### config.mk
export PLATFORM = ihp-sg13g2
export DESIGN_NAME = id_ex_operand_stage
export DESIGN_NICKNAME = d
export VERILOG_FILES = /design/src/rtl/id_ex_operand_stage.sv
export SDC_FILE = /design/constraint.sdc
export NUM_CORES = 1
export LEC_CHECK = 0
export BUFFER_PORTS_ARGS = -buffer_cell sg13g2_buf_2
export CORE_ASPECT_RATIO = 1.5
export CORE_UTILIZATION = 40
export DETAILED_ROUTE_END_ITERATION = 10
export PLACE_DENSITY = 0.71
export SLEW_MARGIN = 15
export SYNTH_ARGS = -nofsm -noshare
export SYNTH_HDL_FRONTEND = slang
export SYNTH_SLANG_ARGS = --single-unit
export TNS_END_PERCENT = 1
### constraint.sdc
create_clock -name Clk -period 7.6 [get_ports Clk]
set_clock_uncertainty 0.15 [all_clocks]
set_input_delay 0.38 -clock Clk [delete_from_list [all_inputs] [get_ports Clk]]
set_output_delay 0.38 -clock Clk [all_outputs]
set_load 0.03 [all_outputs]
### src/rtl/id_ex_operand_stage.sv
// ID/EX boundary: register-file read addressing, write-back bypass, load-use
// hazard detection and the ID/EX pipeline register with stall/bubble/flush.
module id_ex_operand_stage #(
  parameter int unsigned CTRL_W      = 12,
  parameter int unsigned MEMREAD_BIT = 3,
  parameter int unsigned CNT_W       = 16
) (
  input  logic              Clk,
  input  logic              Rst,
  input  logic              InValid,
  input  logic [4:0]        Rs,
  input  logic [4:0]        Rt,
  input  logic [4:0]        Rd,
  input  logic              UsesRt,
  input  logic [31:0]       Imm,
  input  logic [CTRL_W-1:0] CtrlIn,
  output logic [4:0]        ReadRegister1,
  output logic [4:0]        ReadRegister2,
  input  logic [31:0]       ReadData1,
  input  logic [31:0]       ReadData2,
  input  logic              WB_RegWrite,
  input  logic [4:0]        WB_WriteRegister,
  input  logic [31:0]       WB_WriteData,
  input  logic              ExHold,
  input  logic              Flush,
  output logic              Stall,
  output logic              EX_Valid,
  output logic [4:0]        EX_Rs,
  output logic [4:0]        EX_Rt,
  output logic [4:0]        EX_Rd,
  output logic [31:0]       EX_A,
  output logic [31:0]       EX_B,
  output logic [31:0]       EX_Imm,
  output logic [CTRL_W-1:0] EX_Ctrl,
  output logic [CNT_W-1:0]  StallCount
);

  typedef enum logic {RUN, BUBBLE} state_t;

  state_t              state_q, state_d;
  logic                ex_valid_q, ex_valid_d;
  logic [4:0]          ex_rs_q, ex_rs_d, ex_rt_q, ex_rt_d, ex_rd_q, ex_rd_d;
  logic [31:0]         ex_a_q, ex_a_d, ex_b_q, ex_b_d, ex_imm_q, ex_imm_d;
  logic [CTRL_W-1:0]   ex_ctrl_q, ex_ctrl_d;
  logic [CNT_W-1:0]    stall_count_q, stall_count_d;
  logic [31:0]         op_a, op_b;
  logic                haz, stall;

  // Register 0 reads as zero; a non-zero WB destination implies it is not r0.
  always_comb begin
    op_a = ReadData1;
    if (Rs == '0)
      op_a = '0;
    else if (WB_RegWrite && (WB_WriteRegister == Rs))
      op_a = WB_WriteData;

    op_b = ReadData2;
    if (Rt == '0)
      op_b = '0;
    else if (WB_RegWrite && (WB_WriteRegister == Rt))
      op_b = WB_WriteData;
  end

  always_comb begin
    haz = InValid && ex_valid_q && ex_ctrl_q[MEMREAD_BIT] && (ex_rt_q != '0) &&
          ((ex_rt_q == Rs) || (UsesRt && (ex_rt_q == Rt)));
    stall = !Flush && (ExHold || haz);
  end

  always_comb begin
    ex_valid_d = ex_valid_q;
    ex_rs_d    = ex_rs_q;
    ex_rt_d    = ex_rt_q;
    ex_rd_d    = ex_rd_q;
    ex_a_d     = ex_a_q;
    ex_b_d     = ex_b_q;
    ex_imm_d   = ex_imm_q;
    ex_ctrl_d  = ex_ctrl_q;
    state_d    = RUN;

    if (Flush || (!ExHold && haz)) begin
      ex_valid_d = 1'b0;
      ex_rs_d    = '0;
      ex_rt_d    = '0;
      ex_rd_d    = '0;
      ex_a_d     = '0;
      ex_b_d     = '0;
      ex_imm_d   = '0;
      ex_ctrl_d  = '0;
    end else if (!ExHold) begin
      ex_valid_d = InValid;
      ex_rs_d    = Rs;
      ex_rt_d    = Rt;
      ex_rd_d    = Rd;
      ex_a_d     = op_a;
      ex_b_d     = op_b;
      ex_imm_d   = Imm;
      ex_ctrl_d  = InValid ? CtrlIn : '0;
    end

    // The inserted bubble clears haz on the following cycle, so BUBBLE lasts one cycle.
    case (state_q)
      RUN:     state_d = (haz && !ExHold && !Flush) ? BUBBLE : RUN;
      BUBBLE:  state_d = RUN;
      default: state_d = RUN;
    endcase

    stall_count_d = stall_count_q;
    if (stall && (stall_count_q != '1))
      stall_count_d = stall_count_q + CNT_W'(1);
  end

  always_ff @(posedge Clk or posedge Rst) begin
    if (Rst) begin
      state_q       <= RUN;
      ex_valid_q    <= 1'b0;
      ex_rs_q       <= '0;
      ex_rt_q       <= '0;
      ex_rd_q       <= '0;
      ex_a_q        <= '0;
      ex_b_q        <= '0;
      ex_imm_q      <= '0;
      ex_ctrl_q     <= '0;
      stall_count_q <= '0;
    end else begin
      state_q       <= state_d;
      ex_valid_q    <= ex_valid_d;
      ex_rs_q       <= ex_rs_d;
      ex_rt_q       <= ex_rt_d;
      ex_rd_q       <= ex_rd_d;
      ex_a_q        <= ex_a_d;
      ex_b_q        <= ex_b_d;
      ex_imm_q      <= ex_imm_d;
      ex_ctrl_q     <= ex_ctrl_d;
      stall_count_q <= stall_count_d;
    end
  end

  assign ReadRegister1 = Rs;
  assign ReadRegister2 = Rt;
  assign Stall         = stall;
  assign EX_Valid      = ex_valid_q;
  assign EX_Rs         = ex_rs_q;
  assign EX_Rt         = ex_rt_q;
  assign EX_Rd         = ex_rd_q;
  assign EX_A          = ex_a_q;
  assign EX_B          = ex_b_q;
  assign EX_Imm        = ex_imm_q;
  assign EX_Ctrl       = ex_ctrl_q;
  assign StallCount    = stall_count_q;

endmodule

### ihp-sg13g2_excerpts/config.mk
# Excerpt of ihp-sg13g2/config.mk
# The design's config.mk overrides what is set with ?=.
export DONT_USE_CELLS += \
sg13g2_lgcp_1 \
sg13g2_sighold \
sg13g2_slgcp_1 \
sg13g2_dfrbp_2
export MIN_ROUTING_LAYER    ?= Metal2
export MAX_ROUTING_LAYER    ?= Metal5
### ihp-sg13g2_excerpts/tech.lef
# Excerpt of ihp-sg13g2/lef/sg13g2_tech.lef
LAYER Metal2
  TYPE ROUTING ;
  DIRECTION VERTICAL ;
  PITCH 0.48 ;
  WIDTH 0.20 ;
END Metal2
LAYER Metal3
  TYPE ROUTING ;
  DIRECTION HORIZONTAL ;
  PITCH 0.42 ;
  WIDTH 0.20 ;
END Metal3
LAYER Metal4
  TYPE ROUTING ;
  DIRECTION VERTICAL ;
  PITCH 0.48 ;
  WIDTH 0.20 ;
END Metal4
LAYER Metal5
  TYPE ROUTING ;
  DIRECTION HORIZONTAL ;
  PITCH 0.42 ;
  WIDTH 0.20 ;
END Metal5
# Excerpt of ihp-sg13g2/lef/sg13g2_stdcell.lef
SITE CoreSite
  CLASS CORE ;
  SIZE 0.48 BY 3.78 ;
END CoreSite
### ihp-sg13g2_excerpts/setRC.tcl
# Excerpt of ihp-sg13g2/setRC.tcl
# Resistance in kohm and capacitance in pF, per um of wire. Final timing uses extracted values instead.
set_layer_rc -layer Metal2 -resistance 2.53519E-03 -capacitance 1.69121E-04
set_layer_rc -layer Metal3 -resistance 1.54329E-03 -capacitance 1.82832E-04
set_layer_rc -layer Metal4 -resistance 6.31424E-04 -capacitance 1.66454E-04
set_layer_rc -layer Metal5 -resistance 6.84051E-04 -capacitance 8.57431E-05
set_wire_rc -signal -resistance 2.07259E-03 -capacitance 1.73072E-04
set_wire_rc -clock -resistance 2.48603E-03 -capacitance 1.44812E-04
### ihp-sg13g2_excerpts/cells.lib
/* Parts of the Liberty data used for synthesis and timing (excerpt, values as in the source). It
   holds, for a selection of cell families, the type with the most instances after synthesis of the
   first run. It also covers part of the worst setup path after layout of the first run. Delay
   tables are given for some arcs of that path, cut to the rows and columns near its slews and
   loads. Of an arc's conditions, only those that set its delay on the path are kept. The other
   tables are samples, cut to their first index points. Everything else is left out. */
/* ihp-sg13g2/lib/sg13g2_stdcell_typ_1p20V_25C.lib */
library (sg13g2_stdcell_typ_1p20V_25C) {
  delay_model : table_lookup;
  capacitive_load_unit (1,pf);
  leakage_power_unit : "1pW";
  time_unit : "1ns";
  voltage_unit : "1V";
  nom_temperature : 25;
  nom_voltage : 1.2;
  operating_conditions (sg13g2_stdcell_typ_1p20V_25C) {
    process : 1;
    temperature : 25;
    voltage : 1.2;
  }
  lu_table_template (TIMING_DELAY_7x7ds1) {
    variable_1 : input_net_transition;
    variable_2 : total_output_net_capacitance;
  }
  power_lut_template (passive_POWER_7x1ds1) {
    variable_1 : input_transition_time;
  }
  cell (sg13g2_a21oi_1) {
    area : 9.072;
    cell_leakage_power : 114.477;
    pin (Y) {
      direction : "output";
      function : "!((A1*A2)+B1)";
      max_capacitance : 0.3;
    }
    pin (A1) {
      direction : "input";
      capacitance : 0.00301392;
      rise_capacitance : 0.00298592;
      fall_capacitance : 0.00304192;
    }
    pin (A2) {
      direction : "input";
      capacitance : 0.00304949;
      rise_capacitance : 0.00309582;
      fall_capacitance : 0.00300316;
    }
    pin (B1) {
      direction : "input";
      capacitance : 0.00287829;
      rise_capacitance : 0.0029488;
      fall_capacitance : 0.00280779;
    }
  }
  cell (sg13g2_and2_1) {
    area : 9.072;
    cell_leakage_power : 137.61;
    pin (X) {
      direction : "output";
      function : "(A*B)";
      max_capacitance : 0.3;
    }
    pin (A) {
      direction : "input";
      capacitance : 0.00254256;
      rise_capacitance : 0.00254437;
      fall_capacitance : 0.00254074;
    }
    pin (B) {
      direction : "input";
      capacitance : 0.00253612;
      rise_capacitance : 0.0025895;
      fall_capacitance : 0.00248274;
    }
  }
  cell (sg13g2_buf_1) {
    area : 7.2576;
    pin (X) {
      direction : "output";
      function : "A";
      max_capacitance : 0.3;
      timing () {
        related_pin : "A";
        timing_sense : positive_unate;
        timing_type : combinational;
        cell_fall (TIMING_DELAY_7x7ds1) {
          index_1 ("0.0186, 0.0966, 0.174, 0.3294, 0.6408");
          index_2 ("0.0234, 0.039, 0.0648");
          values ( \
            "0.107891, 0.142774, 0.200168", \
            "0.142136, 0.177085, 0.234525", \
            "0.163464, 0.198522, 0.256115", \
            "0.194589, 0.229552, 0.287209", \
            "0.237272, 0.27227, 0.32979" \
          );
        }
      }
    }
    pin (A) {
      direction : "input";
      capacitance : 0.00226339;
      rise_capacitance : 0.00229273;
      fall_capacitance : 0.00223405;
    }
  }
  cell (sg13g2_dfrbpq_1) {
    area : 48.9888;
    cell_leakage_power : 510.516;
    pin (Q) {
      direction : "output";
      function : "IQ";
      max_capacitance : 0.3;
      timing () {
        related_pin : "CLK";
        timing_sense : non_unate;
        timing_type : rising_edge;
        cell_rise (TIMING_DELAY_7x7ds1) {
          index_1 ("0.0186, 0.0966");
          index_2 ("0.001, 0.0234, 0.039");
          values ( \
            "0.156312, 0.221556, 0.264872", \
            "0.193883, 0.259702, 0.303134" \
          );
        }
      }
    }
    pin (CLK) {
      direction : "input";
      capacitance : 0.00276968;
      rise_capacitance : 0.00296935;
      fall_capacitance : 0.00253673;
      internal_power () {
        rise_power (passive_POWER_7x1ds1) {
          index_1 ("0.0186, 0.0966");
          values ( \
            "0.0110468, 0.0106605" \
          );
        }
      }
    }
    pin (D) {
      direction : "input";
      capacitance : 0.00141962;
      rise_capacitance : 0.00140953;
      fall_capacitance : 0.00142972;
    }
    pin (RESET_B) {
      direction : "input";
      capacitance : 0.00508666;
      rise_capacitance : 0.00509659;
      fall_capacitance : 0.00507838;
    }
    ff (IQ,IQN) {
      clear : "RESET_B'";
      clocked_on : "CLK";
      next_state : "D";
    }
  }
  cell (sg13g2_mux2_1) {
    area : 18.144;
    cell_leakage_power : 246.339;
    pin (X) {
      direction : "output";
      function : "(!S*A0)+(S*A1)";
      max_capacitance : 0.3;
    }
    pin (A0) {
      direction : "input";
      capacitance : 0.00278055;
      rise_capacitance : 0.00282301;
      fall_capacitance : 0.00273808;
    }
    pin (A1) {
      direction : "input";
      capacitance : 0.00288461;
      rise_capacitance : 0.0029269;
      fall_capacitance : 0.00284232;
    }
    pin (S) {
      direction : "input";
      capacitance : 0.00505031;
      rise_capacitance : 0.00509659;
      fall_capacitance : 0.00500403;
    }
  }
  cell (sg13g2_nand2_1) {
    area : 7.2576;
    cell_leakage_power : 81.2456;
    pin (Y) {
      direction : "output";
      function : "!(A*B)";
      max_capacitance : 0.3;
    }
    pin (A) {
      direction : "input";
      capacitance : 0.00288593;
      rise_capacitance : 0.00292764;
      fall_capacitance : 0.00284422;
    }
    pin (B) {
      direction : "input";
      capacitance : 0.00297812;
      rise_capacitance : 0.00309603;
      fall_capacitance : 0.0028602;
    }
  }
  cell (sg13g2_nand4_1) {
    area : 10.8864;
    pin (Y) {
      direction : "output";
      function : "!(A*B*C*D)";
      max_capacitance : 0.3;
      timing () {
        related_pin : "C";
        timing_sense : negative_unate;
        timing_type : combinational;
        cell_fall (TIMING_DELAY_7x7ds1) {
          index_1 ("0.0186, 0.0966, 0.174");
          index_2 ("0.039, 0.0648");
          values ( \
            "0.379621, 0.581898", \
            "0.410026, 0.612881", \
            "0.436788, 0.639716" \
          );
        }
      }
    }
    pin (A) {
      direction : "input";
      capacitance : 0.00287103;
      rise_capacitance : 0.00290247;
      fall_capacitance : 0.00283958;
    }
    pin (B) {
      direction : "input";
      capacitance : 0.00301034;
      rise_capacitance : 0.00310698;
      fall_capacitance : 0.00291369;
    }
    pin (C) {
      direction : "input";
      capacitance : 0.00302907;
      rise_capacitance : 0.00313842;
      fall_capacitance : 0.00291972;
    }
    pin (D) {
      direction : "input";
      capacitance : 0.00299934;
      rise_capacitance : 0.00312127;
      fall_capacitance : 0.00287742;
    }
  }
  cell (sg13g2_nor4_2) {
    area : 21.7728;
    pin (Y) {
      direction : "output";
      function : "!(A+B+C+D)";
      max_capacitance : 0.6;
      timing () {
        related_pin : "D";
        timing_sense : negative_unate;
        timing_type : combinational;
        cell_fall (TIMING_DELAY_7x7ds1) {
          index_1 ("0.0186, 0.0966, 0.174");
          index_2 ("0.001, 0.0468, 0.078");
          values ( \
            "0.023581, 0.0761434, 0.110627", \
            "0.047281, 0.122949, 0.160202", \
            "0.0596324, 0.158041, 0.201597" \
          );
        }
      }
    }
    pin (A) {
      direction : "input";
      capacitance : 0.00575888;
      rise_capacitance : 0.00569235;
      fall_capacitance : 0.0058254;
    }
    pin (B) {
      direction : "input";
      capacitance : 0.00571716;
      rise_capacitance : 0.00569981;
      fall_capacitance : 0.0057345;
    }
    pin (C) {
      direction : "input";
      capacitance : 0.00567206;
      rise_capacitance : 0.00570015;
      fall_capacitance : 0.00564397;
    }
    pin (D) {
      direction : "input";
      capacitance : 0.00553397;
      rise_capacitance : 0.00571868;
      fall_capacitance : 0.00534926;
    }
  }
  cell (sg13g2_o21ai_1) {
    area : 9.072;
    pin (Y) {
      direction : "output";
      function : "!((A1+A2)*B1)";
      max_capacitance : 0.3;
      timing () {
        related_pin : "A1";
        timing_sense : negative_unate;
        timing_type : combinational;
        cell_rise (TIMING_DELAY_7x7ds1) {
          index_1 ("0.0966, 0.174");
          index_2 ("0.001, 0.0234, 0.039");
          values ( \
            "0.0953483, 0.256032, 0.363672", \
            "0.113884, 0.283765, 0.391799" \
          );
        }
      }
    }
    pin (A1) {
      direction : "input";
      capacitance : 0.00337155;
      rise_capacitance : 0.00346418;
      fall_capacitance : 0.00327892;
    }
    pin (A2) {
      direction : "input";
      capacitance : 0.0033406;
      rise_capacitance : 0.00352754;
      fall_capacitance : 0.00315366;
    }
    pin (B1) {
      direction : "input";
      capacitance : 0.00320963;
      rise_capacitance : 0.00329962;
      fall_capacitance : 0.00311964;
    }
  }
  cell (sg13g2_or2_1) {
    area : 9.072;
    pin (X) {
      direction : "output";
      function : "(A+B)";
      max_capacitance : 0.3;
      timing () {
        related_pin : "A";
        timing_sense : positive_unate;
        timing_type : combinational;
        cell_rise (TIMING_DELAY_7x7ds1) {
          index_1 ("0.0186, 0.0966, 0.174");
          index_2 ("0.001, 0.0234, 0.039");
          values ( \
            "0.0563667, 0.122341, 0.165774", \
            "0.0935304, 0.160028, 0.203514", \
            "0.117497, 0.184864, 0.228309" \
          );
        }
      }
    }
    pin (A) {
      direction : "input";
      capacitance : 0.00246875;
      rise_capacitance : 0.0024593;
      fall_capacitance : 0.00247819;
    }
    pin (B) {
      direction : "input";
      capacitance : 0.00229712;
      rise_capacitance : 0.00234896;
      fall_capacitance : 0.00224527;
    }
  }
  cell (sg13g2_xor2_1) {
    area : 14.5152;
    pin (X) {
      direction : "output";
      function : "(A^B)";
      max_capacitance : 0.3;
      timing () {
        related_pin : "A";
        timing_sense : positive_unate;
        timing_type : combinational;
        when : "!B";
        cell_rise (TIMING_DELAY_7x7ds1) {
          index_1 ("0.0966, 0.174");
          index_2 ("0.001, 0.0234, 0.039");
          values ( \
            "0.108702, 0.241829, 0.332504", \
            "0.133612, 0.266107, 0.356604" \
          );
        }
      }
    }
    pin (A) {
      direction : "input";
      capacitance : 0.00574527;
      rise_capacitance : 0.00581365;
      fall_capacitance : 0.00567688;
    }
    pin (B) {
      direction : "input";
      capacitance : 0.00513561;
      rise_capacitance : 0.00521677;
      fall_capacitance : 0.00505445;
    }
  }
}
== Word level (Yosys, flattened, before mapping) ==
Index checks and enable logic that the tools add are counted.
Word-level totals
  register bits: 140
  output and inout port bits: 151
Operators by class
  $add $sub $neg: 1
  equality and inequality tests: 6
  muxes and demuxes: 21
  reductions and logical operators: 18
Operators with widths (number)
  $mux W32: 10
  $mux W12: 3
  $mux W5: 6
  $eq A5 B5 Y1: 4
  $add A16 B1 Y16 const B: 1
  $ne A16 B16 Y1 const B: 1
  $logic_and A1 B1 Y1: 10
  $logic_not A5 Y1: 2
  $reduce_bool A5 Y1: 1
  $logic_or A1 B1 Y1: 3
  $logic_not A1 Y1: 2
  $mux W1: 2
  $ne A2 B1 Y1 const B: 1

== Logic depth before layout (Yosys ltp) ==
Gate-level depths: netlist of the first run.
  depth after elaboration: 7
  mapped depth: 9
  gate-level depth less buffers: 6

== Least setup slack after synthesis of the first run ==
No wires, ideal clock.
  path type: input to output
  from: input Rt[4]
  to: output Stall
  arrival time: 1122 ps
  data required time: 7070 ps
  path slack: 5948 ps
  cell stages on the path: 6
  cell sequence: xor2_1 nor4_2 a22oi_1 o21ai_1 buf_4 and2_1
Between the ends
  cells in the longest elaborated chain, start to end: 6
RTL lines
  from (decl): line 12  | input logic [4:0] Rt,
  $eq A5 B5 Y1: line 66  | ((ex_rt_q == Rs) || (UsesRt && (ex_rt_q == Rt)));
  $logic_and A1 B1 Y1: line 66
  $logic_or A1 B1 Y1: line 66
  $logic_and A1 B1 Y1: line 65  | haz = InValid && ex_valid_q && ex_ctrl_q[MEMREAD_BIT] && (ex_rt_q != '0) &&
  $logic_or A1 B1 Y1: line 67  | stall = !Flush && (ExHold || haz);
  $logic_and A1 B1 Y1: line 67
  to (decl): line 26  | output logic Stall,
Every way passes these cells.

== Worst setup path after layout of the first run ==
  from: register ex_rt_q[3], in the netlist EX_Rt[3]
  to: register ex_b_q[7], in the netlist EX_B[7]
Between the ends
  cells in the longest elaborated chain, start to end: 7
RTL lines
  from (decl): line 42  | logic [4:0] ex_rs_q, ex_rs_d, ex_rt_q, ex_rt_d, ex_rd_q, ex_rd_d;
  from (signal assigned): line 129  | ex_rt_q <= ex_rt_d;
  $eq A5 B5 Y1: line 66
  $logic_and A1 B1 Y1: line 66
  $logic_or A1 B1 Y1: line 66
  $logic_and A1 B1 Y1 (*): line 65
  $logic_and A1 B1 Y1 (*)
  $logic_or A1 B1 Y1 (*): line 81  | if (Flush || (!ExHold && haz)) begin
  $ne A2 B1 Y1 (no source line) or $mux W32 (tied branches)
  to (signal assigned): line 121  | ex_b_q <= '0;
  to (signal assigned): line 132  | ex_b_q <= ex_b_d;
  to (decl): line 43  | logic [31:0] ex_a_q, ex_a_d, ex_b_q, ex_b_d, ex_imm_q, ex_imm_d;
Every way passes the cells marked *; elsewhere a longest branch is shown, timed or not.
A chain may end at the register's enable or synchronous reset.

== Use of the excerpt's cells after synthesis of the first run ==
Instances and area
  dfrbpq_1: number 140, area 6858.4 um2
  nand2_1: number 103, area 747.5 um2
  a21oi_1: number 66, area 598.8 um2
  and2_1: number 61, area 553.4 um2
  mux2_1: number 34, area 616.9 um2
  o21ai_1: number 34, area 308.4 um2
  buf_1: number 31, area 225.0 um2
  xor2_1: number 24, area 348.4 um2
  nand4_1: number 4, area 43.5 um2
  or2_1: number 3, area 27.2 um2
  nor4_2: number 1, area 21.8 um2
  other types (19): number 181, area 2023.0 um2
  all cells: number 682, area 12372.4 um2

== Worst setup path after layout of the first run, arc by arc ==
Loads are pin plus wire capacitance. Wire resistance can move a delay away from a plain table lookup.
Start of the path
  path type: register to register
  clock arrival at the launching flip-flop: 0.3602 ns
Arcs
  dfrbpq_1: pins CLK to Q, edge in and out rise to rise, input wire delay 0.0000 ns, input slew 0.0234 ns, load 0.0321 pF, arc delay 0.2478 ns
  xor2_1: pins A to X, edge in and out rise to rise, input wire delay 0.0006 ns, input slew 0.1357 ns, load 0.0096 pF, arc delay 0.1720 ns
  nor4_2: pins D to Y, edge in and out rise to fall, input wire delay 0.0001 ns, input slew 0.1099 ns, load 0.0109 pF, arc delay 0.0665 ns
  a22oi_1: pins B1 to Y, edge in and out fall to rise, input wire delay 0.0001 ns, input slew 0.0477 ns, load 0.0089 pF, arc delay 0.1157 ns
  or2_1: pins A to X, edge in and out rise to rise, input wire delay 0.0001 ns, input slew 0.1125 ns, load 0.0174 pF, arc delay 0.1472 ns
  nand4_1: pins C to Y, edge in and out rise to fall, input wire delay 0.0001 ns, input slew 0.0800 ns, load 0.0470 pF, arc delay 0.4648 ns
  buf_1: pins A to X, edge in and out fall to fall, input wire delay 0.0018 ns, input slew 0.5271 ns, load 0.0412 pF, arc delay 0.2607 ns
  buf_1: pins A to X, edge in and out fall to fall, input wire delay 0.0014 ns, input slew 0.1363 ns, load 0.0256 pF, arc delay 0.1576 ns
  buf_1: pins A to X, edge in and out fall to fall, input wire delay 0.0006 ns, input slew 0.0862 ns, load 0.0394 pF, arc delay 0.1731 ns
  o21ai_1: pins A1 to Y, edge in and out fall to rise, input wire delay 0.0002 ns, input slew 0.1269 ns, load 0.0040 pF, arc delay 0.1249 ns
At the end point
  arrival time: 2.2955 ns
  data required time: 7.6768 ns
  path slack: 5.3812 ns

==> results of run 1 <==
==> area by class of cell <==
class	instances	area, µm²	area share, %
repair buffers	391	3410	20.4
inverters	11	59.9	0.357
multi-input cells	473	4870	29.0
clock buffers	49	1500	8.97
flip-flops and latches	140	6860	40.9
clock inverters	12	65.3	0.389
==> per-layer routing <==
metal	vias to the layer above	wire (µm)	track usage [%]
Metal1	3159	-	-
Metal2	2812	17600	24.1
Metal3	99	14300	14.6
Metal4	0	797	0.269
Metal5	-	0	0
==> power by group through the flow <==
stage | combinational [mW] | clock [mW] | sequential [mW]
5_1_grt | 0.252 | 0.948 | 1.09
2_1_floorplan | 0.0832 | 0 | 1.15
3_3_place_gp | 0.233 | 0 | 1.10
3_5_place_dp | 0.235 | 0 | 1.10
4_1_cts | 0.236 | 0.912 | 1.09
6_report | 0.233 | 0.904 | 1.09
==> how the worst max path moves through the flow <==
stage	slack [ns]	start	depth (start not counted)	end
after floorplan	4.47	Rst	1	EX_A[0]
after global placement	5.24	Rt[0]	10	EX_B[1]
after detailed placement	5.18	Rt[3]	10	EX_B[7]
after CTS	5.37	EX_Rt[4]	8	EX_B[7]
after global routing	5.17	EX_Rt[3]	9	EX_B[7]
final	5.38	EX_Rt[3]	9	EX_B[7]
==> sequential cells by signal, indices dropped and copies added, names as in the netlist <==
signal	count
EX_Imm	32
EX_Ctrl	12
StallCount	16
EX_Valid	1
EX_A	32
EX_B	32
EX_Rd	5
EX_Rs	5
EX_Rt	5
==> cells in the final DEF, fill, tap and decap left out, drive strengths merged <==
cell type	synthesis	final
buf	58	440
dfrbpq	140	140
nand2	103	103
a21oi	66	66
and2	61	61
a21o	58	58
o21ai	34	34
mux2	34	34
nor2b	32	32
xor2	24	24
inv	11	23
nor2	12	12
xnor2	10	10
nor4	7	7
nor3	7	7
nand3	6	6
nand2b	5	5
nand4	4	4
and3	3	3
or2	3	3
a221oi	2	2
a22oi	1	1
or4	1	1
==> stage by stage <==
step                util, %  hold slack [ns]  power, mW
floorplan                 -            0.203       1.23
global placement       50.2            0.122       1.33
detailed placement     50.2            0.127       1.33
CTS                    55.4          0.00748       2.24
global route           55.4           0.0112       2.30
finish                 55.4           0.0424       2.23
==> logic make-up (layout without fill, tap and decap cells) <==
group	Yosys count	in the layout
mux	34	34
buf+inv	69	463
xor+xnor	34	34
simple gates	244	244
flops	140	140
compound gates	161	161
==> worst max-delay path: stages, from the launching register on <==
cell and delay (ns):
dfrbpq_1 0.25, xor2_1 0.17, nor4_2 0.07, a22oi_1 0.12, or2_1 0.15, nand4_1 0.46, buf_1 0.26, buf_1 0.16
buf_1 0.17, o21ai_1 0.12
==> impl_metrics.env, run 1 <==
export IMPL_outcome="complete, but fails checks"
export IMPL_violations="fanout limit"
export IMPL_worstReg2RegStart="EX_Rt[3]"
export IMPL_finalSetupTns_ns=0
export IMPL_die_area_um2=44700
export IMPL_holdPathStages=3
export IMPL_design_area_um2=16800
export IMPL_r2r_slack_ns=5.38
export IMPL_first_pass_iters=5
export IMPL_dp_cells=1015
export IMPL_cp_start_kind="flip-flop"
export IMPL_fin_crit_ns=2.22
export IMPL_report_final_hold_viol_count=0
export IMPL_hp_class="in -> reg"
export IMPL_finalCritPeriodShare_pct=29.2
export IMPL_cp_end_kind="flip-flop"
export IMPL_regToRegEndpoint="EX_B[7]"
export IMPL_clkPwrFrac_pct=40.6
export IMPL_clkTransAtPathRegs_ns=0.02
export IMPL_power_density_nw_per_um2=133
export IMPL_clkLatencyLatePin_ns=0.36
export IMPL_worstHoldStart="Imm[0]"
export IMPL_antenna_cells=0
export IMPL_synth_simple_gate_area_share_pct=16.8
export IMPL_tightest_slew_ns=0.527
export IMPL_switchingPower_uw=438
export IMPL_rsz0062_at_grt="false"
export IMPL_grt_pass1_wl_mm=47.4
export IMPL_synthTopCellsByArea="dfrbpq_1 (55%), nand2_1 (6.0%), a21o_1 (6.0%)"
export IMPL_synth_fp_nets=849
export IMPL_final_antenna_net_count=0
export IMPL_drt_iter0_drc=256
export IMPL_drv_slew=0
export IMPL_setup_violations=0
export IMPL_final_nets=1233
export IMPL_cts_setup_buffers=0
export IMPL_antenna_found_initial=0
export IMPL_r2r_cells=9
export IMPL_grt_max_degree=17
export IMPL_layout_setup_ws_ns=5.38
export IMPL_cts_max_level=5
export IMPL_p_leak_nw=976
export IMPL_track_usage_pct=9.53
export IMPL_slew_headroom_pct=79.0
export IMPL_max_cap_violations=0
export IMPL_syn_mean_instance_area_um2=18.1
export IMPL_synth_comb_area_leader="simple AND/OR/NAND/NOR gates"
export IMPL_nWellTaps=0
export IMPL_synth_compound_area_share_pct=13.6
export IMPL_synth_most_common_cell="dfrbpq_1"
export IMPL_fin_cells=1076
export IMPL_dp_hpwl_mm=26.4
export IMPL_power_internal_mw=1.79
export IMPL_fp_row_count=56
export IMPL_drive_above_1_share_pct=34.5
export IMPL_max_freq_mhz=451
export IMPL_ioPinCount=318
export IMPL_syn_cell_area_um2=12400
export IMPL_die_w_um=179
export IMPL_cts_root_buf="buf_8"
export IMPL_switching_share_pct=19.7
export IMPL_yosysSeqAreaShare_pct=55.4
export IMPL_hold_buffers=0
export IMPL_portBuffers=317
export IMPL_min_to="EX_Imm[0]"
export IMPL_core_um2=30300
export IMPL_first_global_vias=6424
export IMPL_drv_fanout=1
export IMPL_clk_path_buf_depth=3
export IMPL_cts_tree="done"
export IMPL_dr_total_vias=6070
export IMPL_muxShareOfSynthArea_pct=4.99
export IMPL_ys_warnings_count=1
export IMPL_start_util_pct=40.9
export IMPL_synth_cells=682
export IMPL_detail_route_wl_per_cell_um=30.3
export IMPL_preCtsSetupSlack_ns=5.18
export IMPL_areaGrowthSynthToFinish_pct=35.5
export IMPL_die_y_um=250
export IMPL_synth_top_area_cell="dfrbpq_1"
export IMPL_cts_buffers=49
export IMPL_ys_types=30
export IMPL_crit_path_max_fanout=8
export IMPL_synth_flop_cell="dfrbpq_1"
export IMPL_routabilityCongestion=0.562
export IMPL_critical_path_class="reg -> reg"
export IMPL_synth_xor_xnor_area_share_pct=3.99
export IMPL_synth_top_area_share_pct=55.4
export IMPL_place_area_um2=15200
export IMPL_critPathRequiredTime_ns=7.68
export IMPL_power_frac_seq_pct=48.9
export IMPL_drc=0
export IMPL_ctsResizeCount=0
export IMPL_ys_ff_latch=140
export IMPL_irDropWorstVdd_mv=2.49
export IMPL_drt_total_wl_mm=32.6
export IMPL_overflow=0
export IMPL_viasPerCell=5.64
export IMPL_n_fill_cell=1621
export IMPL_synthTopCellsByCount="dfrbpq_1 (140), nand2_1 (103), a21oi_1 (66), and2_1 (61), a21o_1 (58)"
export IMPL_p_comb_share_pct=10.5
export IMPL_cts_sinks=140
export IMPL_critPathArrivalTime_ns=2.30
(Power assumes the default switching activity.)
==> inputs of run 2 (changes only) <==
Clock period 7.6 ns to 2.19 ns, I/O delays scaled along.
==> run 2 against run 1 <==
Effect of this change:
- the run still ends with fanout limit unresolved
- non-clock buffer count is 177 higher
- critical path depth is 2 higher
- clock-buffer cell count stayed put
- combinational power grew to 4.4 times the previous value
- via count is 18% higher
- utilization is 9.3 points higher
- register-to-register slack worse by 5.2 ns
- worst setup slack worse by 5.2 ns
- sequential power grew to 3.5 times the previous value
- worst hold slack better by 0.081 ns
- sequential share of layout area is 5.9 points lower
- clock power grew to 3.5 times the previous value
==> impl_metrics.env, run 2 (synthesis results as in run 1) <==
export IMPL_irDropWorstVdd_mv=4.89
export IMPL_worstReg2RegStart="EX_Rt[2]"
export IMPL_power_internal_mw=6.37
export IMPL_hp_class="in -> reg"
export IMPL_drv_slew=0
export IMPL_portBuffers=317
export IMPL_critPathArrivalTime_ns=2.12
export IMPL_die_area_um2=44700
export IMPL_clkLatencyLatePin_ns=0.36
export IMPL_max_stage_delay_ns=0.40
export IMPL_max_freq_mhz=492
export IMPL_drt_iter0_drc=508
export IMPL_dp_hpwl_mm=27.0
export IMPL_switching_share_pct=19.7
export IMPL_drive_above_1_share_pct=30.9
export IMPL_finalCritPeriodShare_pct=92.8
export IMPL_nWellTaps=0
export IMPL_finalSetupTns_ns=0
export IMPL_layout_setup_ws_ns=0.158
export IMPL_drc=0
export IMPL_report_final_hold_viol_count=0
export IMPL_preCtsSetupSlack_ns=0.326
export IMPL_p_leak_nw=864
export IMPL_crit_path_max_fanout=8
export IMPL_antenna_found_initial=0
export IMPL_rsz0062_at_grt="false"
export IMPL_layout_common_cells="buf_2 (328), dlygate4sd3_1 (163), dfrbpq_1 (140), nand2_1 (103), buf_1 (73)"
export IMPL_grt_util_metal2_pct=30.5
export IMPL_start_util_pct=40.9
export IMPL_cts_buffers=49
export IMPL_slew_headroom_pct=83.5
export IMPL_violations="fanout limit"
export IMPL_cts_max_level=5
export IMPL_die_y_um=250
export IMPL_core_um2=30300
export IMPL_cts_tree="done"
export IMPL_critPathRequiredTime_ns=2.27
export IMPL_antenna_cells=0
export IMPL_grt_use_metal4_pct=0.478
export IMPL_layout_commonest_cell="buf_2"
export IMPL_cts_root_buf="buf_8"
export IMPL_cp_end_kind="flip-flop"
export IMPL_crit_chain="dlygate4sd3_1 > buf_2 > xor2_1 > nor4_1 > and3_1 > buf_1 > buf_1 > nor2b_1 > a21oi_1 > dlygate4sd3_1 > o21ai_1"
export IMPL_cp_start_kind="primary input"
export IMPL_grt_max_degree=17
export IMPL_max_cap_violations=0
export IMPL_ioPinCount=318
export IMPL_power_frac_seq_pct=47.8
export IMPL_first_global_vias=7303
export IMPL_overflow=0
export IMPL_fp_row_count=56
export IMPL_worst_path_max_delay_cell="dlygate4sd3_1"
export IMPL_power_density_nw_per_um2=405
export IMPL_p_comb_share_pct=12.9
export IMPL_switchingPower_mw=1.56
export IMPL_final_nets=1410
export IMPL_tightest_slew_ns=0.415
export IMPL_viasPerCell=5.73
export IMPL_drt_total_wl_mm=38.3
export IMPL_areaGrowthSynthToFinish_pct=58.4
export IMPL_routabilityCongestion=0.564
export IMPL_die_w_um=179
export IMPL_grt_pass1_wl_mm=56.7
export IMPL_worstSetupStartpoint="Rt[1]"
export IMPL_track_usage_pct=11.3
export IMPL_cts_sinks=140
export IMPL_worstHoldStart="UsesRt"
export IMPL_busiest_layer="Metal2"
export IMPL_fin_crit_ns=2.03
export IMPL_drv_fanout=1
export IMPL_grtUsagemetal3_pct=15.7
export IMPL_setup_violations=0
export IMPL_first_pass_iters=4
export IMPL_outcome="complete, but fails checks"
export IMPL_final_antenna_net_count=0
export IMPL_dr_total_vias=7175
export IMPL_clkPwrFrac_pct=39.3
export IMPL_clkTransAtPathRegs_ns=0.03
export IMPL_clk_path_buf_depth=3
export IMPL_detail_route_wl_per_cell_um=30.5
export IMPL_critical_path_class="in -> reg"
export IMPL_cts_setup_buffers=0
## run 2: per-stage QoR
step	util, %	std cells	instance area [µm²]	hold slack, ns	power (mW)
finish	64.7	1253	19600	0.123	7.93
global route	64.7	1253	19600	0.135	8.17
floorplan	-	682	12400	0.0653	4.27
CTS	64.7	1253	19600	0.101	7.94
detailed placement	50.7	1029	15400	0.125	4.64
global placement	50.7	1029	15400	0.120	4.62
## run 2: metal layers
layer	up-vias	wire [µm]
Metal4	2	1870
Metal2	3392	20900
Metal3	255	15500
Metal5	-	4
Metal1	3526	-
## run 2: power by group through the flow
stage | logic (mW) | registers [mW] | clock network (mW)
floorplan | 0.289 | 3.98 | 0
global placement | 0.818 | 3.81 | 0
detailed placement | 0.827 | 3.81 | 0
CTS | 1.01 | 3.79 | 3.14
global route | 1.10 | 3.81 | 3.27
finish | 1.02 | 3.79 | 3.12
## run 2: layout make-up
cell class | count | area, µm²
clock buffer | 49 | 1500
clock inverter | 12 | 65.3
fill | 1391 | 10700
inverter | 11 | 61.7
multi-input combinational | 473 | 4870
sequential | 140 | 6860
timing repair buffer | 568 | 6230
## run 2: critical path, delay by kind of cell
| family | cells | cell delay (ns) |
|---|---|---|
| compound gates | 2 | 0.15 |
| xor+xnor | 1 | 0.12 |
| buf+inv | 5 | 1.25 |
| simple gates | 3 | 0.49 |
## run 2: worst paths after layout
check | cells after the start | endpoint | slack (ns)
hold / removal | 6 | StallCount[12] | 0.12
max in group asynchronous | 6 | StallCount[4] | 0.94
min in group asynchronous | 4 | EX_A[27] | 0.38
setup / recovery | 11 | EX_B[20] | 0.16
hold reg to reg | 2 | EX_B[29] | 0.13
setup reg to reg | 7 | EX_Rd[4] | 0.21
## run 2: timing repair
item	4_1_cts	5_1_grt
resized for setup	0	0
hold buffers	163	0
endpoints found under the hold margin	131	0
setup endpoints to repair	0	0
==> inputs of run 3 (changes only) <==
Clock period 2.19 ns to 2.15 ns, I/O delays scaled along.
==> run 3 against run 2 <==
Effect of this change:
- the flow still finishes with violations (fanout limit)
- total power up 2.3%
- sequential power up 2%
- clock-buffer cell count unchanged
- cell area down 0.33%
- final cell count down 0.32%
- combinational power about the same
- register-to-register slack worse by 0.04 ns
- non-clock buffer count down 4
- sequential cell count unchanged
- critical endpoint is now EX_A[0]
- highest routed layer is now Metal4
==> impl_metrics.env, run 3 (synthesis results as in run 1) <==
export IMPL_track_usage_pct=11.5
export IMPL_cts_tree="done"
export IMPL_fin_cells=1249
export IMPL_grt_pass1_wl_mm=57.1
export IMPL_tightest_slew_ns=0.538
export IMPL_drv_fanout=1
export IMPL_max_freq_mhz=498
export IMPL_wl_metal4_mm=1.90
export IMPL_core_um2=30300
export IMPL_report_final_hold_viol_count=0
export IMPL_finalSetupTns_ns=0
export IMPL_rsz0062_at_grt="false"
export IMPL_antenna_cells=0
export IMPL_drc=0
export IMPL_drt_total_wl_mm=39.1
export IMPL_layout_commonest_cell="buf_2"
export IMPL_hp_class="in -> async"
export IMPL_final_antenna_net_count=0
export IMPL_critPathArrivalTime_ns=2.10
export IMPL_wl_metal2_mm=21.3
export IMPL_dp_cells=1026
export IMPL_drv_slew=0
export IMPL_cp_end_kind="flip-flop"
export IMPL_drive_above_1_share_pct=31.0
export IMPL_max_cap_violations=0
export IMPL_routabilityCongestion=0.560
export IMPL_cts_buffers=49
export IMPL_critPathRequiredTime_ns=2.25
export IMPL_cts_setup_buffers=0
export IMPL_finalCritPeriodShare_pct=93.3
export IMPL_die_w_um=179
export IMPL_fin_crit_ns=2.01
export IMPL_violations="fanout limit"
export IMPL_overflow=0
export IMPL_crit_path_max_fanout=8
export IMPL_areaGrowthSynthToFinish_pct=57.8
export IMPL_outcome="complete, but fails checks"
export IMPL_clk_path_buf_depth=3
export IMPL_cp_start_kind="primary input"
export IMPL_antenna_found_initial=0
export IMPL_nWellTaps=0
export IMPL_cts_max_level=5
export IMPL_final_nets=1406
export IMPL_drt_iter0_drc=516
export IMPL_layout_common_cells="buf_2 (330), dlygate4sd3_1 (162), dfrbpq_1 (140), nand2_1 (103), buf_1 (71)"
export IMPL_cts_root_buf="buf_8"
export IMPL_dr_total_vias=7109
export IMPL_preCtsSetupSlack_ns=0.302
export IMPL_fp_row_count=56
export IMPL_grt_max_degree=17
export IMPL_die_area_um2=44700
export IMPL_slew_headroom_pct=78.5
export IMPL_ioPinCount=318
export IMPL_power_density_nw_per_um2=416
export IMPL_setup_violations=0
export IMPL_route_metal3_wl_mm=15.9
export IMPL_die_y_um=250
export IMPL_p_leak_nw=876
export IMPL_layout_setup_ws_ns=0.143
export IMPL_clkTransAtPathRegs_ns=0.03
export IMPL_critical_path_class="in -> reg"
export IMPL_detail_route_wl_per_cell_um=31.3
export IMPL_viasPerCell=5.69
export IMPL_first_global_vias=7305
export IMPL_first_pass_iters=5
export IMPL_dp_hpwl_mm=27.1
export IMPL_irDropWorstVdd_mv=8.41
export IMPL_place_area_um2=15300
export IMPL_start_util_pct=40.9
export IMPL_clkLatencyLatePin_ns=0.37
export IMPL_portBuffers=317
export IMPL_cts_sinks=140
export IMPL_hold_ws_ns=0.0260
export IMPL_design_area_um2=19500
==> run 3: final timing paths <==
check | depth (start not counted) | slack [ns] | from | endpoint
setup / recovery | 10 | 0.14 | Rs[2] | EX_A[0]
hold / removal | 3 | 0.03 | Rst | EX_Rs[1]
setup reg to reg | 7 | 0.17 | EX_Rt[4] | EX_Rd[4]
hold reg to reg | 2 | 0.13 | EX_B[7] | EX_B[7]
max in group asynchronous | 5 | 1.30 | Rst | EX_Rs[2]
min in group Clk | 6 | 0.11 | UsesRt | StallCount[12]
==> run 3: area by class of cell <==
cell class / instances / area [µm²]
Sequential cell: 140 / 6860
Clock buffer: 49 / 1500
Clock inverter: 12 / 65.3
Fill cell: 1377 / 10800
Inverter: 11 / 61.7
Multi-Input combinational cell: 473 / 4870
Timing Repair Buffer: 564 / 6170
==> run 3: critical path, cell delays in order <==
cell and delay [ns]:
dlygate4sd3_1 0.36, buf_2 0.12, xor2_1 0.12, nor4_1 0.16, and3_1 0.34, buf_1 0.19, mux2_1 0.20, nand3_1 0.06
a21oi_1 0.06, dlygate4sd3_1 0.38
==> run 3: per-layer routing <==
metal	part of all wire, %	up-vias	track usage, %
Metal1	-	3508	-
Metal2	54	3362	30.5
Metal3	41	239	16.3
Metal4	4.9	0	0.717
Metal5	0	-	0
==> run 3: report_power, final <==
part	switching (mW)	internal (mW)
clock network	0.992	2.22
registers	0.0916	3.77
logic	0.544	0.501
total	1.63	6.49
==> run 3: repair_timing <==
| item | in CTS | in global routing |
|---|---|---|
| resized for setup | 0 | 1 |
| hold buffers | 162 | 0 |
| endpoints found under the setup margin | 0 | 1 |
| endpoints found under the hold margin | 129 | 0 |
==> run 3: through the flow <==
step	utilization, %	power [mW]
detailed placement	50.6	4.73
global route	64.5	8.35
floorplan	-	4.35
finish	64.5	8.11
CTS	64.5	8.11
global placement	50.6	4.71
